**config.mk**
```make
export PLATFORM = asap7
export DESIGN_NAME = sisc_seq
export DESIGN_NICKNAME = d
export VERILOG_FILES = /design/src/rtl/sisc_seq.sv
export SDC_FILE = /design/constraint.sdc
export NUM_CORES = 1
export LEC_CHECK = 0
export BUFFER_PORTS_ARGS = -buffer_cell BUFx2_ASAP7_75t_R
export CORE_UTILIZATION = 40
export CORNER = WC
export CTS_BUF_LIST = BUFx4_ASAP7_75t_R BUFx8_ASAP7_75t_R
export CTS_CLUSTER_SIZE = 12
export DETAILED_ROUTE_END_ITERATION = 8
export PLACE_DENSITY = 0.66
export SLEW_MARGIN = 15
export SYNTH_ARGS = -nofsm -noshare
export SYNTH_HDL_FRONTEND = slang
export SYNTH_SLANG_ARGS = --single-unit
```
**constraint.sdc**
```tcl
# times in ps, capacitances in fF
create_clock -name clk -period 820 [get_ports clk]
set_input_delay 164 -clock clk [delete_from_list [all_inputs] [get_ports clk]]
set_output_delay 164 -clock clk [all_outputs]
set_load 0.5 [all_outputs]
```
**src/rtl/sisc_seq.sv**
```systemverilog
// sisc_seq -- multi-cycle control sequencer for the SISC processor.
//
// Steps each instruction through FETCH, DECODE, EXECUTE, MEM and WRITEBACK
// (five cycles), or parks in HALT on opcode 4'hF until reset. Control outputs
// are decoded combinationally from the current state and the live opcode;
// opcode, mm and stat are never stored here.
//
// Ports:
//   clk      in   system clock, rising edge
//   rst_f    in   asynchronous active-low reset
//   opcode   in   [3:0] instruction[31:28]
//   mm       in   [3:0] instruction[27:24], branch condition mask
//   stat     in   [3:0] status register {C,V,N,Z}
//   pc_rst   out  clear program counter
//   pc_write out  load program counter
//   pc_sel   out  0 = PC+1, 1 = branch target
//   br_sel   out  0 = absolute target, 1 = PC-relative target
//   ir_load  out  latch instruction register
//   rb_sel   out  0 = read_regb from instr[15:12], 1 = from instr[23:20]
//   alu_op   out  [1:0] 00 pass/add, 01 reg-reg, 10 reg-imm, 11 reserved
//   stat_en  out  update status register
//   dm_we    out  data memory write enable
//   rf_we    out  register file write enable
//   wb_sel   out  0 = ALU result, 1 = memory data
//   halted   out  processor stopped
//   icount   out  [15:0] retired-instruction counter, saturating
module sisc_seq (
  input  logic        clk,
  input  logic        rst_f,
  input  logic [3:0]  opcode,
  input  logic [3:0]  mm,
  input  logic [3:0]  stat,
  output logic        pc_rst,
  output logic        pc_write,
  output logic        pc_sel,
  output logic        br_sel,
  output logic        ir_load,
  output logic        rb_sel,
  output logic [1:0]  alu_op,
  output logic        stat_en,
  output logic        dm_we,
  output logic        rf_we,
  output logic        wb_sel,
  output logic        halted,
  output logic [15:0] icount
);

  localparam logic [3:0] OP_ALU_RR = 4'h1;
  localparam logic [3:0] OP_ALU_RI = 4'h2;
  localparam logic [3:0] OP_BRA    = 4'h4;
  localparam logic [3:0] OP_BRR    = 4'h5;
  localparam logic [3:0] OP_LOAD   = 4'h8;
  localparam logic [3:0] OP_STORE  = 4'hC;
  localparam logic [3:0] OP_HALT   = 4'hF;

  typedef enum logic [2:0] {
    START,
    FETCH,
    DECODE,
    EXECUTE,
    MEM,
    WRITEBACK,
    HALT
  } state_t;

  state_t state;

  // Branch condition: any selected status bit set; mm == 0 never takes.
  logic br_taken;
  assign br_taken = |(stat & mm);

  // An instruction retires on WRITEBACK->FETCH, and a halt retires on
  // DECODE->HALT.
  logic retire;
  assign retire = (state == WRITEBACK) ||
                  ((state == DECODE) && (opcode == OP_HALT));

  always_ff @(posedge clk or negedge rst_f) begin
    if (!rst_f) begin
      state  <= START;
      icount <= '0;
    end else begin
      case (state)
        START:     state <= FETCH;
        FETCH:     state <= DECODE;
        DECODE:    state <= (opcode == OP_HALT) ? HALT : EXECUTE;
        EXECUTE:   state <= MEM;
        MEM:       state <= WRITEBACK;
        WRITEBACK: state <= FETCH;
        HALT:      state <= HALT;
        default:   state <= START;
      endcase
      if (retire && (icount != '1)) begin
        icount <= icount + 16'd1;
      end
    end
  end

  always_comb begin
    pc_rst   = 1'b0;
    pc_write = 1'b0;
    pc_sel   = 1'b0;
    br_sel   = 1'b0;
    ir_load  = 1'b0;
    rb_sel   = 1'b0;
    alu_op   = 2'b00;
    stat_en  = 1'b0;
    dm_we    = 1'b0;
    rf_we    = 1'b0;
    wb_sel   = 1'b0;
    halted   = 1'b0;
    case (state)
      START: pc_rst = 1'b1;
      FETCH: begin
        ir_load  = 1'b1;
        pc_write = 1'b1;
        pc_sel   = 1'b0;
      end
      DECODE: rb_sel = (opcode == OP_STORE);
      EXECUTE: begin
        case (opcode)
          OP_ALU_RR: begin
            alu_op  = 2'b01;
            stat_en = 1'b1;
          end
          OP_ALU_RI: begin
            alu_op  = 2'b10;
            stat_en = 1'b1;
          end
          OP_BRA: begin
            pc_sel   = 1'b1;
            br_sel   = 1'b0;
            pc_write = br_taken;
          end
          OP_BRR: begin
            pc_sel   = 1'b1;
            br_sel   = 1'b1;
            pc_write = br_taken;
          end
          OP_LOAD:  alu_op = 2'b00;
          OP_STORE: begin
            alu_op = 2'b00;
            rb_sel = 1'b1;
          end
          default: ;
        endcase
      end
      MEM: begin
        if (opcode == OP_STORE) begin
          dm_we  = 1'b1;
          rb_sel = 1'b1;
        end
      end
      WRITEBACK: begin
        case (opcode)
          OP_ALU_RR: begin
            rf_we  = 1'b1;
            alu_op = 2'b01;
          end
          OP_ALU_RI: begin
            rf_we  = 1'b1;
            alu_op = 2'b10;
          end
          OP_LOAD: begin
            rf_we  = 1'b1;
            wb_sel = 1'b1;
          end
          default: ;
        endcase
      end
      HALT: halted = 1'b1;
      default: ;
    endcase
  end

endmodule

```
After elaboration in Yosys (flattened, before gate mapping) --
Index checks and enable logic that the tools add are counted.
Word-level totals: output and inout bits 29, word-level logic and storage cells 51, bits of input ports 14, register bits after elaboration 19
Cells by class: muxes and demuxes 22, reductions and logical operators 11, equal/unequal tests 14, bitwise operators 1, $add $sub $neg 1
Operators by type and width (count):
- $pmux 3 s6 | 1
- $add 16x1->16 const B | 1
- $mux 1 | 16
- $ne 16x16->1 const B | 1
- $eq 4x4->1 const B | 3
- $reduce_or 2->1 | 5
- $eq 3x3->1 const B | 3
- $eq 4x3->1 const B | 2
- $eq 3x2->1 const B | 2
- $and 4x4->4 | 1
- $eq 4x1->1 const B | 1
- $eq 4x2->1 const B | 1
- $pmux 1 s2 | 2
- $pmux 2 s2 | 1
- $reduce_or 4->1 | 1
- $eq 3x1->1 const B | 1
- $logic_not 3->1 | 1
- $mux 3 | 1
- $reduce_or 3->1 | 1
- $logic_and 1x1->1 | 2
- $mux 2 | 1
- $logic_or 1x1->1 | 1

Depth between registers and ports, before layout --
Gate-level depths: netlist of run 1.
depth after elaboration 4, depth in mapped cells 7, mapped depth without buffers 5

Least setup slack after synthesis of run 1 --
No wires, ideal clock.
path type input to register, start input port opcode[2], end register icount[6], stages 6, setup time 37.2 ps, required time 782.8 ps, path buffers 1, data arrival time 437.8 ps, setup slack 345.0 ps, path through AND4x1 -> AND4x2 -> OAI22x1 -> BUFx6f -> OR4x1 -> XNOR2x1
Between the ends: word-level cells in the longest chain between the ends 4
RTL lines:
- start, declared | line 30 | input logic [3:0] opcode,
- $eq 4x4->1 | line 76 | ((state == DECODE) && (opcode == OP_HALT));
- $logic_and 1x1->1 | line 76
- $logic_or 1x1->1 | line 75 | assign retire = (state == WRITEBACK) ||
- $logic_and 1x1->1 | line 93 | if (retire && (icount != '1)) begin
- end signal, assigned | line 94 | icount <= icount + 16'd1;
- end, declared | line 45 | output logic [15:0] icount
No other way between the ends. A chain may end at the register's enable or synchronous reset.

Worst setup path after layout of run 1 --
start register state[2], end output port alu_op[0]
Between the ends: word-level cells in the longest chain between the ends 3, elaborated cells between the ends (all ways) 4, classes of those cells 2 x eq/ne; 1 x mux; 1 x reduce/logical
RTL lines:
- start, declared | line 66 | state_t state;
- start signal, assigned | line 86 | DECODE: state <= (opcode == OP_HALT) ? HALT : EXECUTE;
- $eq 3x3->1 / $eq 3x2->1 (equally long branches) | line 112 | case (state)
- $reduce_or 2->1 (no line) *
- $mux 2 *
- end, declared | line 39 | output logic [1:0] alu_op,
Every way passes the cells marked *; elsewhere a longest branch is shown, timed or not.

==> metrics.csv, run 1 <==
metric,value,unit
status,"complete, no violations",
largest net degree at the start of global routing,20,
vias per cell,5.51,
Initial Util,42.3,%
compound-cell area share of the yosys netlist,10.4,%
"Design Area, Final",22.0,um2
final wirelength,322,um
DPL Wire Length,263,um
GRT overflow,0,
P_sw,27.5,uW
crit start category,register,
CTS root buf,BUFx4,
Final Max Slew Viols,0,
final hold violation count,0,
Power Internal,48.7,uW
clock power share,17.3,%
endpoints failing setup,0,
total power,76.4,uW
Post-CTS Setup Inserts,0,
TritonCTS Buffers,3,
Logic pwr share,42.0,%
Nets,194,
RSZ-0062 raised after global routing,no,
maximum clock path buffer count,2,
Tightest Pin Transition,187,ps
synth top area cells,"DFFASRHQNx1 (43%), XNOR2x1 (8.3%), AND3x1 (6.2%), INVx1 (6.2%), OR4x2 (3.5%)",
Max VDD drop,1260,uV
CTS sink cnt,19,
Die Width,8.50,um
Crit path max-delay family,flip-flops,
cts hold-fix bufs,0,
Routed M3 length,151,um
reg2reg start,icount[1]$_DFFE_PN0P_,
R2R depth,5,
crit end category,output pin,
CP Data Required Time,656,ps
CP max FO,7,
Hold/Removal Path Class,reg -> reg,
worst skew pair latency,74,ps
TritonCTS clock tree,built,
Hold Path Sink,icount[15]$_DFFE_PN0P_,
P per Cell Area,3470,nW/um2
fmax,1680,MHz
area grow syn2layout,30.6,%
Crit path largest cell delay,123,ps
Tot GR Track Use,5.88,%
first-pass GRT wire length,515,um
CP cell instances,"INVx1, AND3x2, OA21x2, AND3x1, BUFx2",
Yosys top cell area share,42.7,%
number of global-route vias before repair,1235,
clk slew on worst S/H paths,32,ps
"Seq/Total Area, Yosys",42.7,%
I/O pin count,43,
number of synthesis warnings,1,
WL/cell,1.43,um
leakage,238,nW
sequential share of power,40.7,%
H-tree levels,1,
Final Skew,3.83,ps
part of the cycle the worst path needs,72.5,%
hold path depth,1,
M2 wire length,106,um
initial detailed-routing violation count,41,
Vias,1240,
largest family of logic cells by synthesized area,simple AND/OR/NAND/NOR gates,
setup TNS,0,ps
distinct cell type count after synthesis,32,
Routed Antenna Nets,0,
Final min period,595,ps
Synth Instances,119,
# DRC,0,
max-capacitance violation count,0,
R2R setup slack,313,ps
area of the mapped netlist,16.9,um2
share of layout cells above drive strength 1,39.7,%
Crit Path Class,reg -> out,
total core area,39.9,um2
Worst EP arrival,431,ps
area of the die,72.2,um2
IO buf count,42,
hold path startpoint,icount[15]$_DFFE_PN0P_,
Bufs and invs on worst path,2,
WP depth,5,
placed instance area,21.6,um2
adder-cell share of the synthesized area,0,%
top cell type by total area after synthesis,DFFASRHQNx1,
Rel. slew slack,41.6,%
post-cts repair resize count,0,
simple-gate portion of the synthesized area,25.7,%
"FF+latch count, synth",19,
row count,23,
XOR/XNOR Fraction of Synth Area,12.1,%
Reg-to-Reg End,icount[7]$_DFFE_PN0P_,
Switching Fraction,36.0,%
chip height,8.50,um
global placement routability congestion,0.510,
M4 wire len,31,um
Pre-antenna DRT Iters,2,
average cell area after synthesis,0.142,um2
slowest CP cell,DFFASRHQNx1,
Ant. Diodes,0,
-- worst max-delay path by stage --
| stage | slack [ps] | from | to |
|---|---|---|---|
| floorplan | 345 | opcode[2] | icount[6]$_DFFE_PN0P_ |
| global placement | 268 | opcode[2] | icount[3]$_DFFE_PN0P_ |
| detailed placement | 261 | opcode[2] | icount[3]$_DFFE_PN0P_ |
| CTS | 222 | state[2]$_DFF_PN0_ | alu_op[0] |
| global route | 205 | state[2]$_DFF_PN0_ | alu_op[0] |
| finish | 225 | state[2]$_DFF_PN0_ | alu_op[0] |
-- kinds of logic (layout without fill, tap and decap cells) --
kind of cell,count (synthesis),count (layout)
simple gates,43,43
buf+inv,28,70
flops,19,19
compound gates,16,16
xor+xnor,12,12
other cells,1,19
-- registers in the layout (all words and copies together) (netlist names) --
| name | count |
|---|---|
| state | 3 |
| icount | 16 |
-- synth_stat cells (all sizes together) --
cell       number
AO21            5
OA211           1
OR4             8
XNOR2          11
AND2            4
TIEHI           1
OR2             1
NOR2            3
NAND3           1
OAI22           1
DFFASRHQN      19
BUF             4
AND3           13
OR5             2
XOR2            1
INV            24
AO221           1
OA21            2
AO22            1
AND4            3
NAND2           1
OAI21           4
AOI21           1
OR3             7
-- stage by stage --
step,utilization (%),setup WS (ps),std cells,hold WS [ps]
6_report,55.2,225,225,87.3
5_1_grt,55.2,205,225,88.8
4_1_cts,55.2,222,225,86.4
3_5_place_dp,54.2,261,221,85.8
3_3_place_gp,54.2,268,221,85.8
2_1_floorplan,-,345,137,81.9
-- area by class of cell --
| class | instances | area, um2 |
|---|---|---|
| Tap cell | 46 | 1.34 |
| Timing Repair Buffer | 42 | 3.06 |
| Sequential cell | 19 | 7.20 |
| Fill cell | 214 | 17.9 |
| Tie cell | 19 | 0.831 |
| Clock buffer | 4 | 0.408 |
| Inverter | 24 | 1.05 |
| Multi-Input combinational cell | 71 | 8.15 |
-- routing by layer --
layer	GRT usage, %	share of wire [%]
M7	0	0
M6	0	0
M5	4.38	10
M4	2.32	9.6
M3	11.0	47
M2	11.6	33
-- layout by cell type (no fill, tap or decap), drive strengths merged, types with 4 or more instances in the layout --
master and n:
AND2 4, OR4 8, AO21 5, OR3 7
DFFASRHQN 19, AND3 13, OAI21 4, BUF 46
TIEHI 19, INV 24, XNOR2 11
-- power by group through the flow --
stage / sequential [mW] / combinational [mW] / clock [mW]
after floorplan: 0.0306 / 0.0245 / 0
after global placement: 0.0313 / 0.0320 / 0
after detailed placement: 0.0317 / 0.0324 / 0
after CTS: 0.0312 / 0.0324 / 0.0135
after global routing: 0.0318 / 0.0342 / 0.0142
final: 0.0311 / 0.0321 / 0.0132
No activity file was read; power rests on OpenSTA's default activity.
==> run 2: changes to the inputs <==
Settings changed: PLACE_DENSITY 0.66 to 0.68.
Clock period 820 ps to 480 ps, I/O delays scaled along.
==> metrics.csv, run 2 (synthesis results as in run 1) <==
metric,value,unit,change
sequential share of power,32.4,%,was 40.7%
fmax,2110,MHz,
Pre-antenna DRT Iters,2,,unchanged
max-capacitance violation count,0,,unchanged
Switching Fraction,35.7,%,was 36.0%
area of the die,72.2,um2,unchanged
Reg-to-Reg End,icount[14]$_DFFE_PN0P_,,was icount[7]$_DFFE_PN0P_
maximum clock path buffer count,2,,unchanged
P_sw,51.3,uW,was 27.5 uW
clk slew on worst S/H paths,34,ps,was 32 ps
Tot GR Track Use,6.01,%,was 5.88%
Hold/Removal Path Class,in -> async,,was reg -> reg
CTS root buf,BUFx4,,unchanged
H-tree levels,1,,unchanged
first-pass GRT wire length,544,um,was 515 um
IO buf count,42,,unchanged
Routed Antenna Nets,0,,unchanged
slowest CP cell,DFFASRHQNx1,,unchanged
row count,23,,unchanged
number of global-route vias before repair,1339,,was 1235
"Design Area, Final",24.0,um2,was 22.0 um2
crit start category,register,,unchanged
max reg flops,16,,unchanged
CP Data Required Time,384,ps,was 656 ps
total power,144,uW,was 76.4 uW
I/O pin count,43,,unchanged
global placement routability congestion,0.504,,was 0.510
final hold violation count,0,,unchanged
share of layout cells above drive strength 1,49.0,%,was 39.7%
"commonest non-fill, non-tap cell in the layout",BUFx2,,unchanged
DPL Wire Length,279,um,was 263 um
chip height,8.50,um,unchanged
endpoints failing setup,0,,unchanged
TritonCTS Buffers,3,,unchanged
final wirelength,331,um,was 322 um
Die Width,8.50,um,unchanged
Ant. Diodes,0,,unchanged
GRT overflow,0,,unchanged
CP max FO,5,,was 7
Crit Path Class,reg -> out,,unchanged
Max VDD drop,2180,uV,was 1260 uV
Vias,1356,,was 1240
total core area,39.9,um2,unchanged
Logic pwr share,53.2,%,was 42.0%
largest registers,"icount x16, state x3",,unchanged
leakage,275,nW,was 238 nW
Power Internal,92.1,uW,was 48.7 uW
R2R setup slack,36,ps,was 313 ps
"most used cell, CP",BUFx2,,
TritonCTS clock tree,built,,unchanged
Crit path largest cell delay,95,ps,was 123 ps
crit end category,output pin,,unchanged
area grow syn2layout,42.4,%,was 30.6%
Worst EP arrival,377,ps,was 431 ps
P per Cell Area,5980,nW/um2,was 3470 nW/um2
WL/cell,1.31,um,was 1.43 um
Final Skew,4.74,ps,was 3.83 ps
placed instance area,23.3,um2,was 21.6 um2
worst skew pair latency,74,ps,about the same
vias per cell,5.38,,was 5.51
reg2reg start,icount[11]$_DFFE_PN0P_,,was icount[1]$_DFFE_PN0P_
part of the cycle the worst path needs,98.6,%,
CTS sink cnt,19,,unchanged
status,"complete, no violations",,unchanged
initial detailed-routing violation count,9,,was 41
Final Max Slew Viols,0,,unchanged
Initial Util,42.3,%,unchanged
Hold WS,33.7,ps,was 87.3 ps
largest net degree at the start of global routing,20,,unchanged
Rel. slew slack,57.6,%,was 41.6%
# DRC,0,,unchanged
cts hold-fix bufs,0,,unchanged
Nets,221,,was 194
Final min period,473,ps,
clock power share,14.4,%,was 17.3%
Top reg by flops,icount,,unchanged
Tightest Pin Transition,136,ps,was 187 ps
most frequent cells in the layout,"BUFx2 (67), INVx1 (22), DFFASRHQNx1 (19), TIEHIx1 (19), AND3x1 (11)",,"was BUFx2 (42), INVx1 (24), DFFASRHQNx1 (19), TIEHIx1 (19), AND3x1 (12)"
CP cell instances,"BUFx2, AND3x2, OA21x2, AND3x1, BUFx2",,"was INVx1, AND3x2, OA21x2, AND3x1, BUFx2"
RSZ-0062 raised after global routing,yes,,was no
R2R depth,6,,was 5
-- run 2: power by group through the flow --
stage                     Sequential (mW)  Combinational, mW  Clock (mW)
final                              0.0465             0.0765      0.0207
after floorplan                    0.0522             0.0418           0
after CTS                          0.0464             0.0726      0.0212
after global placement             0.0470             0.0714           0
after detailed placement           0.0471             0.0721           0
after global routing               0.0470             0.0808      0.0221
-- run 2: layout make-up --
class,instances,area (um2)
Tap cell,46,1.34
Tie cell,19,0.831
Timing Repair Buffer,69,5.06
Multi-Input combinational cell,71,8.16
Sequential cell,19,7.20
Fill cell,242,15.9
Inverter,24,1.08
Clock inverter,1,0.0583
Clock buffer,3,0.306
-- run 2: critical path: cells and delay by family (launching register included) --
family                 cells  cell delay (ps)
AND/OR/NAND/NOR            2               97
flip-flops                 1               95
buffers and inverters      2               69
AO/OA/AOI/OAI              1               44
-- run 2: repair_timing --
item,in CTS,in global routing
endpoints found under the hold margin,0,0
setup endpoints to repair,2,4
resized for setup,1,3
setup buffers,0,4
pin swaps,0,1
cloned,0,0
-- run 2: worst max path at each step --
stage,cells past startpoint,endpoint,start,slack (ps)
3_3_place_gp,6,icount[3]$_DFFE_PN0P_,opcode[2],26
2_1_floorplan,7,icount[2]$_DFFE_PN0P_,icount[0]$_DFFE_PN0P_,32
6_report,5,alu_op[1],state[1]$_DFF_PN0_,7
5_1_grt,5,alu_op[1],state[1]$_DFF_PN0_,-7
4_1_cts,5,br_sel,state[1]$_DFF_PN0_,2
3_5_place_dp,7,icount[14]$_DFFE_PN0P_,opcode[2],22
-- run 2: stage by stage --
stage	TNS, ps	worst slack (ps)	std cells	utilization (%)
detailed placement	0	21.9	244	58.5
global placement	0	26.2	244	58.5
finish	0	6.59	252	60.2
floorplan	0	32.2	137	-
global route	-12.0	-6.95	252	60.2
CTS	0	2.41	248	59.4
-- run 2: metal layers --
metal	vias to the layer above	routed length, um	GRT usage (%)
M1	541	-	-
M2	719	120	12.2
M3	68	162	12.3
M4	28	27	2.32
M5	0	20	2.50
M6	0	0	0
M7	-	0	0
==> run 3: changes to the inputs <==
Settings changed: CTS_CLUSTER_SIZE 12 to 8, PLACE_DENSITY 0.68 to 0.64.
==> metrics.csv, run 3 (synthesis results as in run 1) <==
metric,value,unit,change
status,"complete, no violations",,unchanged
TritonCTS clock tree,built,,unchanged
Tightest Pin Transition,160,ps,was 136 ps
number of global-route vias before repair,1387,,was 1339
max-capacitance violation count,0,,unchanged
fill count,245,,was 242
total core area,39.9,um2,unchanged
CP startpoint,state[1]$_DFF_PN0_,,unchanged
reg2reg start,icount[11]$_DFFE_PN0P_,,unchanged
row count,23,,unchanged
Crit Path Class,reg -> out,,unchanged
H-tree levels,1,,unchanged
M2 Track Usage GR,11.8,%,was 12.2%
IO buf count,42,,unchanged
total power,144,uW,about the same
Pre-antenna DRT Iters,5,,was 2
final wirelength,348,um,was 331 um
max reg flops,16,,unchanged
area grow syn2layout,41.2,%,was 42.4%
Nets,218,,was 221
R2R setup slack,22,ps,was 36 ps
Final Skew,5.68,ps,was 4.74 ps
Rel. slew slack,50.0,%,was 57.6%
post-route insts no fill,249,,was 252
Tot GR Track Use,6.40,%,was 6.01%
share of layout cells above drive strength 1,48.3,%,was 49.0%
P per Cell Area,6020,nW/um2,was 5980 nW/um2
leakage,272,nW,was 275 nW
part of the cycle the worst path needs,99.4,%,was 98.6%
I/O pin count,43,,unchanged
pre-CTS setup slack,13.3,ps,was 21.9 ps
M4 GRT Util,3.04,%,was 2.32%
grt M3 use,13.8,%,was 12.3%
Initial Util,42.3,%,unchanged
final worst setup slack,2.84,ps,was 6.59 ps
global placement routability congestion,0.509,,was 0.504
endpoints failing setup,0,,unchanged
Max VDD drop,2080,uV,was 2180 uV
crit start category,register,,unchanged
GRT overflow,0,,unchanged
CTS sink cnt,19,,unchanged
initial detailed-routing violation count,28,,was 9
largest registers,"icount x16, state x3",,unchanged
clk slew on worst S/H paths,34,ps,about the same
# DRC,0,,unchanged
Die Width,8.50,um,unchanged
CP max FO,5,,unchanged
maximum clock path buffer count,2,,unchanged
first-pass GRT wire length,580,um,was 544 um
Vias,1352,,was 1356
placed cell count,240,,was 244
Ant. Diodes,0,,unchanged
vias per cell,5.43,,was 5.38
CP Data Required Time,384,ps,about the same
chip height,8.50,um,unchanged
final hold violation count,0,,unchanged
Routed Antenna Nets,0,,unchanged
DPL Wire Length,286,um,was 279 um
TritonCTS Buffers,3,,unchanged
cts hold-fix bufs,0,,unchanged
busiest layer in global routing,M3,,unchanged
WL/cell,1.40,um,was 1.31 um
Top reg by flops,icount,,unchanged
most frequent cells in the layout,"BUFx2 (63), INVx1 (22), DFFASRHQNx1 (19), TIEHIx1 (19), AND3x1 (11)",,"was BUFx2 (67), INVx1 (22), DFFASRHQNx1 (19), TIEHIx1 (19), AND3x1 (11)"
worst skew pair latency,75,ps,was 74 ps
Hold/Removal Path Class,in -> async,,unchanged
"commonest non-fill, non-tap cell in the layout",BUFx2,,unchanged
area of the die,72.2,um2,unchanged
CTS root buf,BUFx4,,unchanged
Final min period,477,ps,was 473 ps
largest net degree at the start of global routing,20,,unchanged
Worst EP arrival,381,ps,was 377 ps
Final Max Slew Viols,0,,unchanged
fmax,2100,MHz,was 2110 MHz
crit end category,output pin,,unchanged
RSZ-0062 raised after global routing,yes,,unchanged
[run 3: changes by cell type in the layout (fill, tap and decap cells not counted), sizes merged]
| cell | delta |
|---|---|
| BUF | -3 |
[run 3: final cells by class]
| type | count | area (um2) | area share, % |
|---|---|---|---|
| clock buffers | 3 | 0.306 | 1.28 |
| clock inverters | 1 | 0.0583 | 0.245 |
| inverters | 24 | 1.08 | 4.53 |
| multi-input cells | 71 | 8.16 | 34.3 |
| flip-flops and latches | 19 | 7.20 | 30.2 |
| well taps | 46 | 1.34 | 5.63 |
| tie cells | 19 | 0.831 | 3.49 |
| repair buffers | 66 | 4.86 | 20.4 |
[run 3: final timing paths]
kind / cells after the start / to
max reg2reg: 6 / icount[14]$_DFFE_PN0P_
max in group asynchronous: 1 / state[2]$_DFF_PN0_
min: 1 / icount[7]$_DFFE_PN0P_
min in group clk: 1 / icount[15]$_DFFE_PN0P_
min reg2reg: 1 / icount[15]$_DFFE_PN0P_
max: 5 / alu_op[0]
[run 3: through the flow]
step	hold slack, ps	area (um2)	setup TNS, ps	util (%)
final	31.5	23.8	0	59.7
after global routing	35.1	23.8	-17.2	59.7
after CTS	33.9	23.7	0	59.4
after detailed placement	86.5	23.0	0	57.7
after global placement	86.4	23.0	0	57.7
after floorplan	67.8	17.7	0	-
[run 3: routing by layer]
metal | vias up | routed length [um]
M7 | - | 0
M6 | 0 | 0
M5 | 0 | 27
M4 | 40 | 30
M3 | 80 | 178
M2 | 700 | 111
M1 | 532 | -
[run 3: repair_timing]
| action | in CTS | in global routing |
|---|---|---|
| resized for setup | 1 | 3 |
| endpoints found under the hold margin | 0 | 0 |
| pin swaps | 0 | 1 |
| setup buffers | 4 | 1 |
| endpoints found under the setup margin | 5 | 5 |
| cloned | 0 | 0 |
[run 3: where the power goes]
group	switching, mW	internal [mW]	total (mW)
Combinational	0.0350	0.0405	0.0757
Clock	0.0112	0.00926	0.0205
Sequential	0.00519	0.0421	0.0473
Total	0.0514	0.0918	0.144
[run 3: worst max-delay path: stages, from the launching register on]
cell	delay [ps]
DFFASRHQNx1	98
BUFx2	43
AND3x2	59
OA21x2	43
AND3x1	37
BUFx2	27
